<file path="src/rtl/ec_pkg.sv">
// ec_pkg: shared definitions for the error-correction digit path.
//   SIGN_POS / SIGN_NEG : legal sign-range comparison codes
//   ec_err_t            : per-digit fault flags {range_fault, sign_fault}
//   ec_entry_t          : buffered result entry {digit, err}
package ec_pkg;

    localparam int EC_DIGIT_W = 18;

    localparam logic [1:0] SIGN_POS = 2'd0;
    localparam logic [1:0] SIGN_NEG = 2'd2;

    typedef struct packed {
        logic range_fault;
        logic sign_fault;
    } ec_err_t;

    typedef struct packed {
        logic [EC_DIGIT_W-1:0] digit;
        ec_err_t               err;
    } ec_entry_t;

endpackage

</file>
<file path="src/rtl/ec_skid_fifo2.sv">
// ec_skid_fifo2: 2-entry valid/ready FIFO with a registered occupancy count.
//   clk, reset_n          : clock, asynchronous active-low reset
//   push_valid/push_ready : write handshake (push_ready = not full)
//   push_data             : write data
//   pop_valid/pop_ready   : read handshake (pop_valid = not empty)
//   pop_data              : head entry
// Both handshake outputs depend only on the occupancy register, so there is
// no combinational path from push_valid to pop_valid.
module ec_skid_fifo2 #(
    parameter int W = 20
) (
    input  logic         clk,
    input  logic         reset_n,
    input  logic         push_valid,
    output logic         push_ready,
    input  logic [W-1:0] push_data,
    output logic         pop_valid,
    input  logic         pop_ready,
    output logic [W-1:0] pop_data
);

    logic [1:0]   occ;
    logic [W-1:0] head_q;
    logic [W-1:0] tail_q;
    logic         push;
    logic         pop;

    assign push_ready = (occ != 2'd2);
    assign pop_valid  = (occ != 2'd0);
    assign push       = push_valid && push_ready;
    assign pop        = pop_valid && pop_ready;
    assign pop_data   = head_q;

    // Head is always entry 0; a pop from full shifts the tail forward.
    always_ff @(posedge clk or negedge reset_n) begin
        if (!reset_n) begin
            occ    <= 2'd0;
            head_q <= '0;
            tail_q <= '0;
        end else begin
            case (occ)
                2'd0: begin
                    if (push) begin
                        head_q <= push_data;
                        occ    <= 2'd1;
                    end
                end
                2'd1: begin
                    if (push && pop) begin
                        head_q <= push_data;
                    end else if (push) begin
                        tail_q <= push_data;
                        occ    <= 2'd2;
                    end else if (pop) begin
                        occ    <= 2'd0;
                    end
                end
                default: begin
                    // Full: push_ready is low, so only a pop can occur.
                    if (pop) begin
                        head_q <= tail_q;
                        occ    <= 2'd1;
                    end
                end
            endcase
        end
    end

endmodule

</file>
<file path="src/rtl/ec_digit_select.sv">
// ec_digit_select: selects the final residue digit from the uncorrected and
// corrected candidates, flags sign-code inconsistency and out-of-range
// digits, counts errored bundles and buffers results in a 2-entry FIFO.
//   clk, reset_n            : clock, asynchronous active-low reset
//   in_valid/in_ready       : upstream handshake
//   sign_in_A, sign_in_B    : positive/negative range comparison codes
//   Y_in, cor_in            : uncorrected / corrected digit
//   out_valid/out_ready     : downstream handshake
//   dig_out, err_out        : selected digit, {range_fault, sign_fault}
//   clr_count               : synchronous clear of err_count
//   err_count               : saturating count of errored accepts
module ec_digit_select
    import ec_pkg::*;
#(
    parameter int DATA_WIDTH = 18,
    parameter int MODULUS    = 78125,
    parameter int CNT_WIDTH  = 16
) (
    input  logic                  clk,
    input  logic                  reset_n,
    input  logic                  in_valid,
    output logic                  in_ready,
    input  logic [1:0]            sign_in_A,
    input  logic [1:0]            sign_in_B,
    input  logic [DATA_WIDTH-1:0] Y_in,
    input  logic [DATA_WIDTH-1:0] cor_in,
    output logic                  out_valid,
    input  logic                  out_ready,
    output logic [DATA_WIDTH-1:0] dig_out,
    output logic [1:0]            err_out,
    input  logic                  clr_count,
    output logic [CNT_WIDTH-1:0]  err_count
);

    localparam logic [DATA_WIDTH:0] MOD_EXT = (DATA_WIDTH+1)'(MODULUS);

    function automatic logic [CNT_WIDTH-1:0] sat_inc(input logic [CNT_WIDTH-1:0] v);
        return (&v) ? v : v + CNT_WIDTH'(1);
    endfunction

    logic                  accept_p0;
    logic [DATA_WIDTH-1:0] dig_p0;
    ec_err_t               err_p0;
    logic                  err_hit_p0;
    logic [DATA_WIDTH+1:0] head_data;

    assign accept_p0 = in_valid && in_ready;

    // Stage p0: digit selection and fault detection (combinational)
    always_comb begin
        dig_p0             = Y_in;
        err_p0             = '0;
        if (sign_in_A == SIGN_NEG && sign_in_B == SIGN_NEG) begin
            dig_p0 = cor_in;
        end else if (sign_in_A == SIGN_POS && sign_in_B == SIGN_POS) begin
            dig_p0 = Y_in;
        end else begin
            err_p0.sign_fault = 1'b1;
        end
        err_p0.range_fault = ({1'b0, dig_p0} >= MOD_EXT);
    end

    assign err_hit_p0 = accept_p0 && (err_p0.range_fault || err_p0.sign_fault);

    // Stage p1: buffered result
    ec_skid_fifo2 #(
        .W(DATA_WIDTH + 2)
    ) u_fifo (
        .clk        (clk),
        .reset_n    (reset_n),
        .push_valid (in_valid),
        .push_ready (in_ready),
        .push_data  ({dig_p0, err_p0}),
        .pop_valid  (out_valid),
        .pop_ready  (out_ready),
        .pop_data   (head_data)
    );

    assign dig_out = head_data[DATA_WIDTH+1:2];
    assign err_out = head_data[1:0];

    // A clear coinciding with an errored accept counts that accept.
    always_ff @(posedge clk or negedge reset_n) begin
        if (!reset_n) begin
            err_count <= '0;
        end else if (clr_count) begin
            err_count <= err_hit_p0 ? CNT_WIDTH'(1) : '0;
        end else if (err_hit_p0) begin
            err_count <= sat_inc(err_count);
        end
    end

endmodule

</file>
<file path="config.mk">
export PLATFORM = ihp-sg13g2
export DESIGN_NAME = ec_digit_select
export DESIGN_NICKNAME = d
export VERILOG_FILES = /design/src/rtl/ec_pkg.sv /design/src/rtl/ec_skid_fifo2.sv /design/src/rtl/ec_digit_select.sv
export SDC_FILE = /design/constraint.sdc
export NUM_CORES = 1
export LEC_CHECK = 0
export BUFFER_PORTS_ARGS = -buffer_cell sg13g2_buf_2
export CORE_MARGIN = 18
export CORE_UTILIZATION = 40
export DETAILED_ROUTE_END_ITERATION = 7
export PLACE_DENSITY = 0.7
export RECOVER_POWER = 25
export SYNTH_ARGS = -nofsm -noshare
export SYNTH_HDL_FRONTEND = slang
export SYNTH_SLANG_ARGS = --single-unit
</file>
<file path="constraint.sdc">
create_clock -name clk -period 1.5 [get_ports clk]
set_clock_uncertainty 0.15 [all_clocks]
set_input_delay 0.075 -clock clk [delete_from_list [all_inputs] [get_ports clk]]
set_output_delay 0.075 -clock clk [all_outputs]
set_load 0.05 [all_outputs]
</file>
Yosys cells after proc, flatten, opt, wreduce, memory -nomap -nowiden
Cells that the tools add are included.
- word-level logic and storage cells: 51
- register bits after elaboration: 58
- bits of input ports: 45
- output and inout bits: 38
- equality and inequality tests: 9
- add/subtract/negate cells: 1
- order comparisons: 1
- bitwise gates (word level): 1
- reductions and logical operators: 18
- muxes and demuxes: 17
- operators by type and width (kind ; count):
    two-way mux 20 bit ; 3
    two-way mux 16 bit ; 3
    one-hot mux 20 bit (2 select lines) ; 1
    >= comparator 18 x 17 -> 1 bit (second input constant) ; 1
    two-way mux 18 bit ; 1
    adder 16 x 1 -> 16 bit (second input constant) ; 1
    AND reduction 16 bit ; 1
    two-way mux 2 bit ; 5
    inequality test 2 bit (second input constant) ; 4
    logical AND 1 bit ; 6
    zero test 2 bit ; 3
    AND reduction 3 bit ; 2
    == test 2 bit (second input constant) ; 2
    one-hot mux 2 bit (2 select lines) ; 1
    AND reduction 4 bit ; 1
    nonzero test 2 bit ; 2
    two-way mux 1 bit ; 3
    inequality test 3 x 2 -> 1 bit (second input constant) ; 1
    nonzero test 3 bit ; 1
    == test 2 x 1 -> 1 bit (second input constant) ; 1
    inequality test 2 x 1 -> 1 bit (second input constant) ; 1
    AND reduction 2 bit ; 1
    logical OR 1 bit ; 1
    inverter 1 bit ; 1

Longest topological paths before layout
Gate-level depths: netlist (run 1).
- depth in word-level cells: 8
- mapped depth: 9
- depth with buffers taken out: 6

Hierarchy
From an unflattened synthesis (run 1), not the netlist that was laid out.
- cell total of the unflattened synthesis: 317
- area total of the unflattened synthesis: 6199.8 um^2
- modules (own cells, without submodules) (module ; sequential area each (um^2) ; instances ; cells an instance ; area each (um^2)):
    ec_skid_fifo2 ; 2057.5 ; 1 ; 123 ; 3407.4
    ec_digit_select ; 783.8 ; 1 ; 194 ; 2792.3

Least setup slack after synthesis (run 1)
No wires, ideal clock.
- kind: register -> register
- start point: register err_count[1]
- end point: register err_count[3]
- setup slack: -0.043 ns
- cell stages (with the launch flop): 7
- arrival time: 1.271 ns
- clock period less this slack: 1.543 ns
- path through: dfrbpq_1 and4_1 nand4_1 nor3_2 nor3_1 o21ai_1 mux2_1
- longest elaborated chain between the ends: 4
- elaborated cells between the ends (all ways): 7
- those cells by class: add/sub (1); eq/ne (1); mux (3); reduce/logical (2)
- RTL lines (what ; RTL line ; RTL):
    start: declaration ; ec_digit_select.sv:32 ; output logic [CNT_WIDTH-1:0] err_count
    start signal: assignment ; ec_digit_select.sv:87 ; err_count <= err_hit_p0 ? CNT_WIDTH'(1) : '0;
    start signal: assignment ; ec_digit_select.sv:89 ; err_count <= sat_inc(err_count);
    adder 16 x 1 -> 16 bit ; ec_digit_select.sv:38 ; return (&v) ? v : v + CNT_WIDTH'(1);
    two-way mux 16 bit ; ec_digit_select.sv:38 ;
    two-way mux 16 bit ; ec_digit_select.sv:88 ; end else if (err_hit_p0) begin
    two-way mux 16 bit ; ec_digit_select.sv:86 ; end else if (clr_count) begin
Several ways; a longest one is shown, not always the timed one. The select of a mux whose other input is x is not followed.
A chain may end at the register's enable or synchronous reset.

Final worst setup path (run 1)
- start point: input port cor_in[6]
- end point: register err_count[2]
- longest elaborated chain between the ends: 6
- RTL lines (what ; RTL line ; RTL):
    start: declaration ; ec_digit_select.sv:26 ; input logic [DATA_WIDTH-1:0] cor_in,
    two-way mux 18 bit ; ec_digit_select.sv:53 ; if (sign_in_A == SIGN_NEG && sign_in_B == SIGN_NEG) begin
    >= comparator 18 x 17 -> 1 bit ; ec_digit_select.sv:60 ; err_p0.range_fault = ({1'b0, dig_p0} >= MOD_EXT);
    logical OR 1 bit ; ec_digit_select.sv:63 ; assign err_hit_p0 = accept_p0 && (err_p0.range_fault || err_p0.sign_fault);
    logical AND 1 bit ; ec_digit_select.sv:63 ;
    nonzero test 2 bit (no source line) ; -- ;
    AND reduction 2 bit (no source line) ; -- ;
Every way passes these cells.

==> key figures, run 1 <==
Yosys
  • Yosys Warn Count: 1
  • Most frequent cell after synthesis: dfrbpq_1
  • Synthesized area: 5931 µm²
  • Post-synthesis sequential area ratio: 47.90%
  • Syn avg cell area: 16.90 µm²
  • Synth top cells by count: 58 x dfrbpq_1, 45 x mux2_1, 43 x o21ai_1
  • Synth Instances: 351
  • Number of synthesized register bits: 58
  • Area share of the leading cell type in the synthesized netlist: 47.90%
  • Main flop type after synthesis: dfrbpq_1
  • Netlist cell types: 28
  • Post-synth top area cell: dfrbpq_1
  • Top cells by area, synth: dfrbpq_1 48%, mux2_1 14%, o21ai_1 6.6%
  • Post-synthesis net count: 396

Finish
  • # diodes: 0
  • Share of layout cells above drive strength 1: 22.69%
  • Post-route cell area: 8136 µm²
  • Synth-to-Final Area Change: 37.17%
  • Nets: 574

Die
  • IO Count: 83
  • Tap Count: 0
  • Site row count: 31
  • Die H: 157.8 µm
  • Core Region: 14,230 µm²
  • Die area: 24,890 µm²
  • Die Wd: 157.8 µm
  • Initial cell density of the core: 41.68%

STA
  • Endpoints failing setup: 0
  • Worst-margin pin slew: 0.2388 ns
  • Final Hold Fails: 0
  • Max-fanout violation count: 1
  • Min cycle time layout: 1.474 ns
  • TNS Setup: 0 ns
  • Slew HR: 90.47%
  • Worst Setup Slack, final: 0.02588 ns
  • Hold Slack: 0.05296 ns
  • Slew Limit Fails: 0
  • Fmax achieved: 678.4 MHz
  • Final period utilization: 98.27%

Global route
  • Initial antenna violation count: 0
  • GRT Resource Usage Total: 7.863%
  • Number of global-route vias before repair: 3,357
  • Gr ovfl total: 0
  • Largest net degree at the start of global routing: 17
  • Global-route wire length before repair: 21,800 µm

Hold path
  • Worst min path class: in -> reg
  • WHS Path Cells: 5

Clock network
  • Clock sinks: 58
  • CTS Buffer Depth: 2
  • Htree depth: 4
  • TritonCTS clock tree: done
  • Worst skew pair latency: 0.33 ns
  • Clock buffer count from CTS: 17
  • CTS clock-pin slew for the worst setup and hold paths: 0.03 ns
  • Root Driver: buf_4

Power
  • Reg power frac: 52.4%
  • Switching share of power: 24.17%
  • Power per cell area: 626.6 nW/µm²
  • Net switching power: 1.232 mW
  • VDD IR max: 8.280 mV
  • Pleak: 438.6 nW
  • Combinational share of power: 20.6%
  • Pint: 3.866 mW
  • Clock share of power: 27.0%

Worst setup path
  • R2r worst-path depth: 6
  • Worst-path fanout max: 7
  • Critical path class: in -> reg
  • Critical path launch point type: primary input
  • Crit. End Element: flop
  • CP Data Required Time: 1.56 ns
  • CP arrival: 1.54 ns

Detailed routing
  • Routed Antenna Nets: 0
  • Final wirelength: 14,110 µm
  • DRC violations left: 0
  • Via density: 5.876
  • Average wire per standard cell: 26.04 µm
  • DR pass1 iterations: 4
  • Vias after detailed routing: 3,185
  • DRT iter0 DRCs: 220

Placed design
  • Port Buffers: 82
  • Cell Area, Placed: 6884 µm²
  • Hpwl dp: 10,330 µm
  • Final Wtd Congestion: 0.5112
  • Worst Setup Slack post-DPL: -0.1110 ns

Run
  • Max cap viols: 0

Outcome
  • Status: finished with violations
  • Failing checks: fanout limit
-- per-stage QoR --
stage	instances	total power, mW	utilization, %
floorplan	351	3.323	-
global placement	462	3.630	48.37
detailed placement	462	3.657	48.37
CTS	538	5.112	56.87
global route	542	5.303	57.17
finish	542	5.098	57.17
-- cell usage in the layout, fill, tap and decap left out, types with 3 or more instances in the layout --
cell type	count
nand2b_1	6
and3_1	3
a221oi_1	7
nor3_1	7
or2_1	4
nor2_1	30
nor2b_1	12
buf_1	52
dfrbpq_1	53
nand2_1	28
o21ai_1	43
buf_8	19
dfrbpq_2	5
a21oi_1	30
mux2_1	45
buf_2	88
dlygate4sd3_1	44
and4_1	7
nand4_1	3
and2_1	21
inv_1	17
-- sequential cells by signal (all words and copies together) (netlist names) --
signal	flops
u_fifo.pop_data	20
u_fifo.tail_q	20
u_fifo.occ	2
err_count	16
-- what timing repair did --
item | in CTS | in global routing
resized for setup | 0 | 11
endpoints found under the hold margin | 55 | 0
setup endpoints to repair | 0 | 31
setup buffers | 0 | 6
hold buffers | 44 | 0
-- layer usage --
| layer | track usage, % | up-vias | wire, µm |
|---|---|---|---|
| Metal1 | - | 1648 | - |
| Metal3 | 11.06 | 76 | 5684 |
| Metal4 | 0.3488 | 0 | 494 |
| Metal5 | 0 | - | 0 |
| Metal2 | 21.24 | 1461 | 7933 |
-- critical path, stage by stage --
cell	delay (ns)
dlygate4sd3_1	0.36
buf_2	0.08
nor2_1	0.12
nor3_1	0.08
a221oi_1	0.14
a221oi_1	0.18
buf_8	0.13
buf_2	0.08
o21ai_1	0.12
mux2_1	0.18
-- power groups by stage --
stage	sequential, mW	clock, mW	combinational, mW
CTS	2.67	1.39	1.05
finish	2.67	1.38	1.05
global placement	2.68	0	0.954
global route	2.70	1.47	1.13
floorplan	2.92	0	0.398
detailed placement	2.69	0	0.969
-- cells by family after synthesis --
kind of cell | count (synthesis) | share of synthesized area [%]
buffers and inverters | 30 | 4.558
muxes | 45 | 13.77
DFF | 58 | 47.90
AOI/OAI and AO/OA | 83 | 13.46
and+or+nand+nor | 135 | 20.31
-- worst paths after layout --
kind | slack (ns) | start | to
min in group asynchronous | 0.19 | reset_n | u_fifo.pop_data[15]$_DFFE_PN0P_
min | 0.05 | cor_in[5] | u_fifo.pop_data[7]$_DFFE_PN0P_
max | 0.03 | cor_in[6] | err_count[2]$_DFFE_PN0P_
max reg2reg | 0.08 | err_count[3]$_DFFE_PN0P_ | err_count[12]$_DFFE_PN0P_
max in group asynchronous | 0.42 | reset_n | u_fifo.pop_data[2]$_DFFE_PN0P_
min reg2reg | 0.13 | u_fifo.pop_data[0]$_DFFE_PN0P_ | u_fifo.pop_data[0]$_DFFE_PN0P_
-- cell type report --
cell class	count	area (µm²)
clock buffers	26	457.2
repair buffers	178	1900
clock inverters	6	32.66
multi-input cells	263	2836
flip-flops and latches	58	2850
inverters	11	59.88
fillers	788	6095
Power figures use the tool's default switching activity.
==> run 2: changes to the inputs <==
--- a/config.mk
+++ b/config.mk
@@ -6,6 +6,7 @@
 export NUM_CORES = 1
 export LEC_CHECK = 0
 export BUFFER_PORTS_ARGS = -buffer_cell sg13g2_buf_2
+export CORE_ASPECT_RATIO = 0.5
 export CORE_MARGIN = 18
 export CORE_UTILIZATION = 40
 export DETAILED_ROUTE_END_ITERATION = 7
==> key figures, run 2 (same netlist as run 1, synthesis figures left out) <==
Outcome
  • Status: finished with violations
  • Failing checks: fanout limit

Finish
  • Post-route cell area: 8406 µm²
  • Nets: 570
  • Most frequent cells in the layout: 79 x buf_2, 61 x buf_1, 53 x dfrbpq_1, 45 x mux2_1, 43 x o21ai_1
  • Multi-input gate area: 2843 µm²
  • # diodes: 0
  • Layout fillers: 732
  • Final Core Density: 58.82%
  • Cell Count, Final, Fillers Out: 538
  • Synth-to-Final Area Change: 41.73%
  • Share of layout cells above drive strength 1: 21.56%
  • Commonest non-fill, non-tap cell in the layout: buf_2
  • Seq. cell area: 2850 µm²

Worst setup path
  • Reg-to-reg critical path startpoint: err_count[3]$_DFFE_PN0P_
  • Critical path launch point type: primary input
  • Critical-path top delay cell: dlygate4sd3_1
  • CP Data Required Time: 1.50 ns
  • Crit. End Element: flop
  • Slowest stage delay, CP: 0.35 ns
  • CP Cell Sequence: dlygate4sd3_1, buf_2, nand3_1, a221oi_1, a21o_1, buf_2, o21ai_1, a221oi_1
  • CP arrival: 1.45 ns
  • Worst-path fanout max: 7
  • Critical path class: in -> reg
  • Worst setup path startpoint: cor_in[16]

Placed design
  • Post-Place Cells: 465
  • Worst Setup Slack post-DPL: -0.1108 ns
  • Hpwl dp: 9840 µm
  • Cell Area, Placed: 6887 µm²
  • Port Buffers: 82
  • Final Wtd Congestion: 0.4946

Global route
  • GRT Resource Usage Total: 7.257%
  • Number of global-route vias before repair: 3,190
  • Largest net degree at the start of global routing: 17
  • Global-route wire length before repair: 20,660 µm
  • Initial antenna violation count: 0
  • Gr ovfl total: 0

Die
  • Initial cell density of the core: 41.51%
  • Die area: 25,420 µm²
  • Core Region: 14,290 µm²
  • IO Count: 83
  • Die Wd: 208.2 µm
  • Die H: 122.1 µm
  • Tap Count: 0
  • Site row count: 22

Power
  • Pleak: 442.4 nW
  • Power per cell area: 711.3 nW/µm²
  • Total power: 5.979 mW
  • VDD IR max: 8.079 mV

Clock network
  • CTS Buffer Depth: 2
  • Clock sinks: 58
  • Worst skew pair latency: 0.29 ns
  • Root Driver: buf_8
  • TritonCTS clock tree: done
  • Htree depth: 4
  • Clock buffer count from CTS: 17
  • CTS clock-pin slew for the worst setup and hold paths: 0.03 ns

STA
  • Worst Setup Slack, final: 0.04485 ns
  • Max-fanout violation count: 1
  • Final Hold Fails: 0
  • Hold Slack: 0.01164 ns
  • Fmax achieved: 687.2 MHz
  • Worst-margin pin slew: 0.2366 ns
  • Slew HR: 90.57%
  • TNS Setup: 0 ns
  • Slew Limit Fails: 0
  • Final period utilization: 97.01%
  • Endpoints failing setup: 0
  • Min cycle time layout: 1.455 ns
  • RSZ-0062 raised after global routing: true

Detailed routing
  • DRC violations left: 0
  • Routed Antenna Nets: 0
  • DRT iter0 DRCs: 114
  • DR pass1 iterations: 4
  • Via density: 5.818
  • Final wirelength: 13,390 µm
  • Average wire per standard cell: 24.88 µm
  • Vias after detailed routing: 3,130

Hold path
  • HP Start: Y_in[4]
  • Worst min path class: in -> reg

Run
  • Max cap viols: 0
[run 2: critical path: cells and delay by family]
kind / cells / cell delay [ns]
compound gates: 4 / 0.69
simple gates: 1 / 0.11
buf+inv: 3 / 0.58
[run 2: layout make-up]
| class | count | area share (%) |
|---|---|---|
| clock buffer | 26 | 9.691 |
| sequential | 58 | 33.91 |
| multi-input combinational | 263 | 33.82 |
| inverter | 11 | 0.7123 |
| timing repair buffer | 174 | 21.48 |
| clock inverter | 6 | 0.3885 |
[run 2: power breakdown]
group	switching, mW	internal (mW)
clock	0.614	1.67
sequential	0.117	2.56
combinational	0.608	0.411
[run 2: what timing repair did]
action	4_1_cts	5_1_grt
setup buffers	0	4
hold buffers	39	0
endpoints found under the setup margin	0	30
hold endpoints to repair	39	0
gates resized for setup	0	11
[run 2: worst paths after layout]
kind                            depth (start not counted)  slack, ns                              to
worst max-delay path                                    8       0.04       err_count[13]$_DFFE_PN0P_
worst min-delay path                                    5       0.01  u_fifo.pop_data[6]$_DFFE_PN0P_
worst max register to register                          6       0.05       err_count[12]$_DFFE_PN0P_
worst min register to register                          2       0.13  u_fifo.pop_data[6]$_DFFE_PN0P_
max in group asynchronous                               4       0.38        err_count[2]$_DFFE_PN0P_
min in group asynchronous                               2       0.29  u_fifo.pop_data[6]$_DFFE_PN0P_
[run 2: routing by layer]
metal | GRT usage, % | vias up | share of wire, % | wire length [µm]
Metal1 | - | 1640 | - | -
Metal2 | 19.20 | 1405 | 57 | 7609
Metal3 | 10.91 | 85 | 41 | 5434
Metal4 | 0 | 0 | 2.6 | 344
Metal5 | 0 | - | 0 | 0
==> run 3: changes to the inputs <==
--- a/config.mk
+++ b/config.mk
@@ -6,8 +6,6 @@
 export NUM_CORES = 1
 export LEC_CHECK = 0
 export BUFFER_PORTS_ARGS = -buffer_cell sg13g2_buf_2
-export CORE_ASPECT_RATIO = 0.5
-export CORE_MARGIN = 18
 export CORE_UTILIZATION = 40
 export DETAILED_ROUTE_END_ITERATION = 7
 export PLACE_DENSITY = 0.7
==> key figures, run 3 (same netlist as run 1, synthesis figures left out) <==
Finish
  • Most frequent cells in the layout: 84 x buf_2, 54 x dfrbpq_1, 48 x buf_1, 45 x mux2_1, 43 x o21ai_1
  • Nets: 569
  • Share of layout cells above drive strength 1: 22.57%
  • Post-route cell area: 8103 µm²
  • Final Core Density: 56.94%
  • Seq. cell area: 2849 µm²
  • Layout fillers: 778
  • Commonest non-fill, non-tap cell in the layout: buf_2
  • Multi-input gate area: 2834 µm²
  • # diodes: 0
  • Synth-to-Final Area Change: 36.62%

Clock network
  • Worst skew pair latency: 0.34 ns
  • Clock buffer count from CTS: 17
  • Root Driver: buf_4
  • CTS Buffer Depth: 2
  • Clock sinks: 58
  • CTS clock-pin slew for the worst setup and hold paths: 0.03 ns
  • TritonCTS clock tree: done
  • Htree depth: 4

STA
  • Max-fanout violation count: 1
  • Worst-margin pin slew: 0.2431 ns
  • Min cycle time layout: 1.452 ns
  • Slew Limit Fails: 0
  • Worst Setup Slack, final: 0.04838 ns
  • Final period utilization: 96.77%
  • Endpoints failing setup: 0
  • Hold Slack: 0.02651 ns
  • Fmax achieved: 688.9 MHz
  • Slew HR: 90.31%
  • Final Hold Fails: 0

Power
  • Pint: 3.872 mW
  • Switching share of power: 24.09%
  • Pleak: 441.9 nW
  • VDD IR max: 9.266 mV
  • Total power: 5.101 mW
  • Net switching power: 1.229 mW
  • Clock share of power: 26.9%
  • Power per cell area: 629.5 nW/µm²
  • Combinational share of power: 20.7%
  • Reg power frac: 52.4%

Die
  • Die area: 24,580 µm²
  • Die H: 156.8 µm
  • Die Wd: 156.8 µm
  • Initial cell density of the core: 41.68%
  • Tap Count: 0
  • Core Region: 14,230 µm²
  • IO Count: 83
  • Site row count: 31

Placed design
  • Port Buffers: 82
  • Final Wtd Congestion: 0.5099
  • Cell Area, Placed: 6904 µm²
  • Hpwl dp: 10,060 µm
  • Worst Setup Slack post-DPL: -0.01514 ns

Detailed routing
  • Uppermost routed layer: Metal5
  • Final wirelength: 13,620 µm
  • Average wire per standard cell: 25.41 µm
  • Routed wl Metal3: 5602 µm
  • Vias after detailed routing: 3,167
  • Via density: 5.909
  • DR pass1 iterations: 4
  • Routed Antenna Nets: 0
  • DRT iter0 DRCs: 215
  • DRC violations left: 0
  • WL Metal4: 541 µm
  • DRT Metal2 WL: 7474 µm

Worst setup path
  • FF-to-FF End: err_count[12]$_DFFE_PN0P_
  • Crit. End Element: flop
  • R2r worst-path depth: 6
  • R2R Setup Slk: 0.08 ns
  • Critical path class: in -> reg
  • Worst-path fanout max: 8
  • Reg-to-reg critical path startpoint: err_count[3]$_DFFE_PN0P_
  • Critical path launch point type: primary input
  • CP Data Required Time: 1.57 ns
  • CP arrival: 1.52 ns

Global route
  • Number of global-route vias before repair: 3,193
  • Largest net degree at the start of global routing: 17
  • GRT Resource Usage Total: 7.749%
  • Initial antenna violation count: 0
  • Global-route wire length before repair: 21,150 µm
  • Gr ovfl total: 0

Hold path
  • HP Start: cor_in[16]
  • Worst min path class: in -> reg
  • Worst Hold End: u_fifo.tail_q[1]$_DFFE_PN0P_
  • WHS Path Cells: 5

Run
  • Max cap viols: 0

Outcome
  • Status: finished with violations
  • Failing checks: fanout limit
[run 3: timing repair]
item | in CTS | in global routing
hold endpoints to repair | 53 | 0
setup endpoints to repair | 0 | 23
hold buffers | 44 | 0
resized for setup | 0 | 12
setup buffers | 0 | 5
[run 3: area by class of cell]
| class | count | area share [%] |
|---|---|---|
| Sequential cell | 58 | 35.15 |
| Multi-Input combinational cell | 263 | 34.98 |
| Timing Repair Buffer | 173 | 23.15 |
| Clock buffer | 25 | 5.553 |
| Inverter | 11 | 0.7613 |
| Clock inverter | 6 | 0.4030 |
[run 3: how the worst max path moves through the flow]
stage,from,to,slack [ns]
3_5_place_dp,sign_in_B[0],err_count[10]$_DFFE_PN0P_,-0.02
2_1_floorplan,err_count[10]$_DFFE_PN0P_,err_count[8]$_DFFE_PN0P_,0.04
3_3_place_gp,sign_in_A[1],err_count[14]$_DFFE_PN0P_,0.02
5_1_grt,cor_in[9],err_count[3]$_DFFE_PN0P_,-0.03
6_report,cor_in[11],err_count[2]$_DFFE_PN0P_,0.05
4_1_cts,cor_in[0],err_count[2]$_DFFE_PN0P_,0.008
[run 3: routing by layer]
layer	GRT usage, %	vias to the layer above
Metal1	-	1638
Metal2	20.42	1432
Metal3	11.38	95
Metal4	0.2226	2
Metal5	0	-
[run 3: power by group through the flow]
stage / sequential [mW] / clock (mW) / combinational (mW)
CTS: 2.67 / 1.39 / 1.06
global placement: 2.68 / 0 / 0.966
global route: 2.70 / 1.48 / 1.14
floorplan: 2.92 / 0 / 0.398
finish: 2.67 / 1.37 / 1.06
detailed placement: 2.69 / 0 / 0.982
[run 3: stage by stage]
stage | setup TNS, ns | std cells
3_5_place_dp | -0.06911 | 463
3_3_place_gp | 0 | 463
6_report | 0 | 536
2_1_floorplan | 0 | 351
4_1_cts | 0 | 538
5_1_grt | -0.2745 | 536
[run 3: critical path, cell delays in order]
cell           delay [ns]
dlygate4sd3_1        0.38
or3_1                0.17
a221oi_1             0.22
a221oi_1             0.15
buf_2                0.14
buf_8                0.09
o21ai_1              0.12
mux2_1               0.18
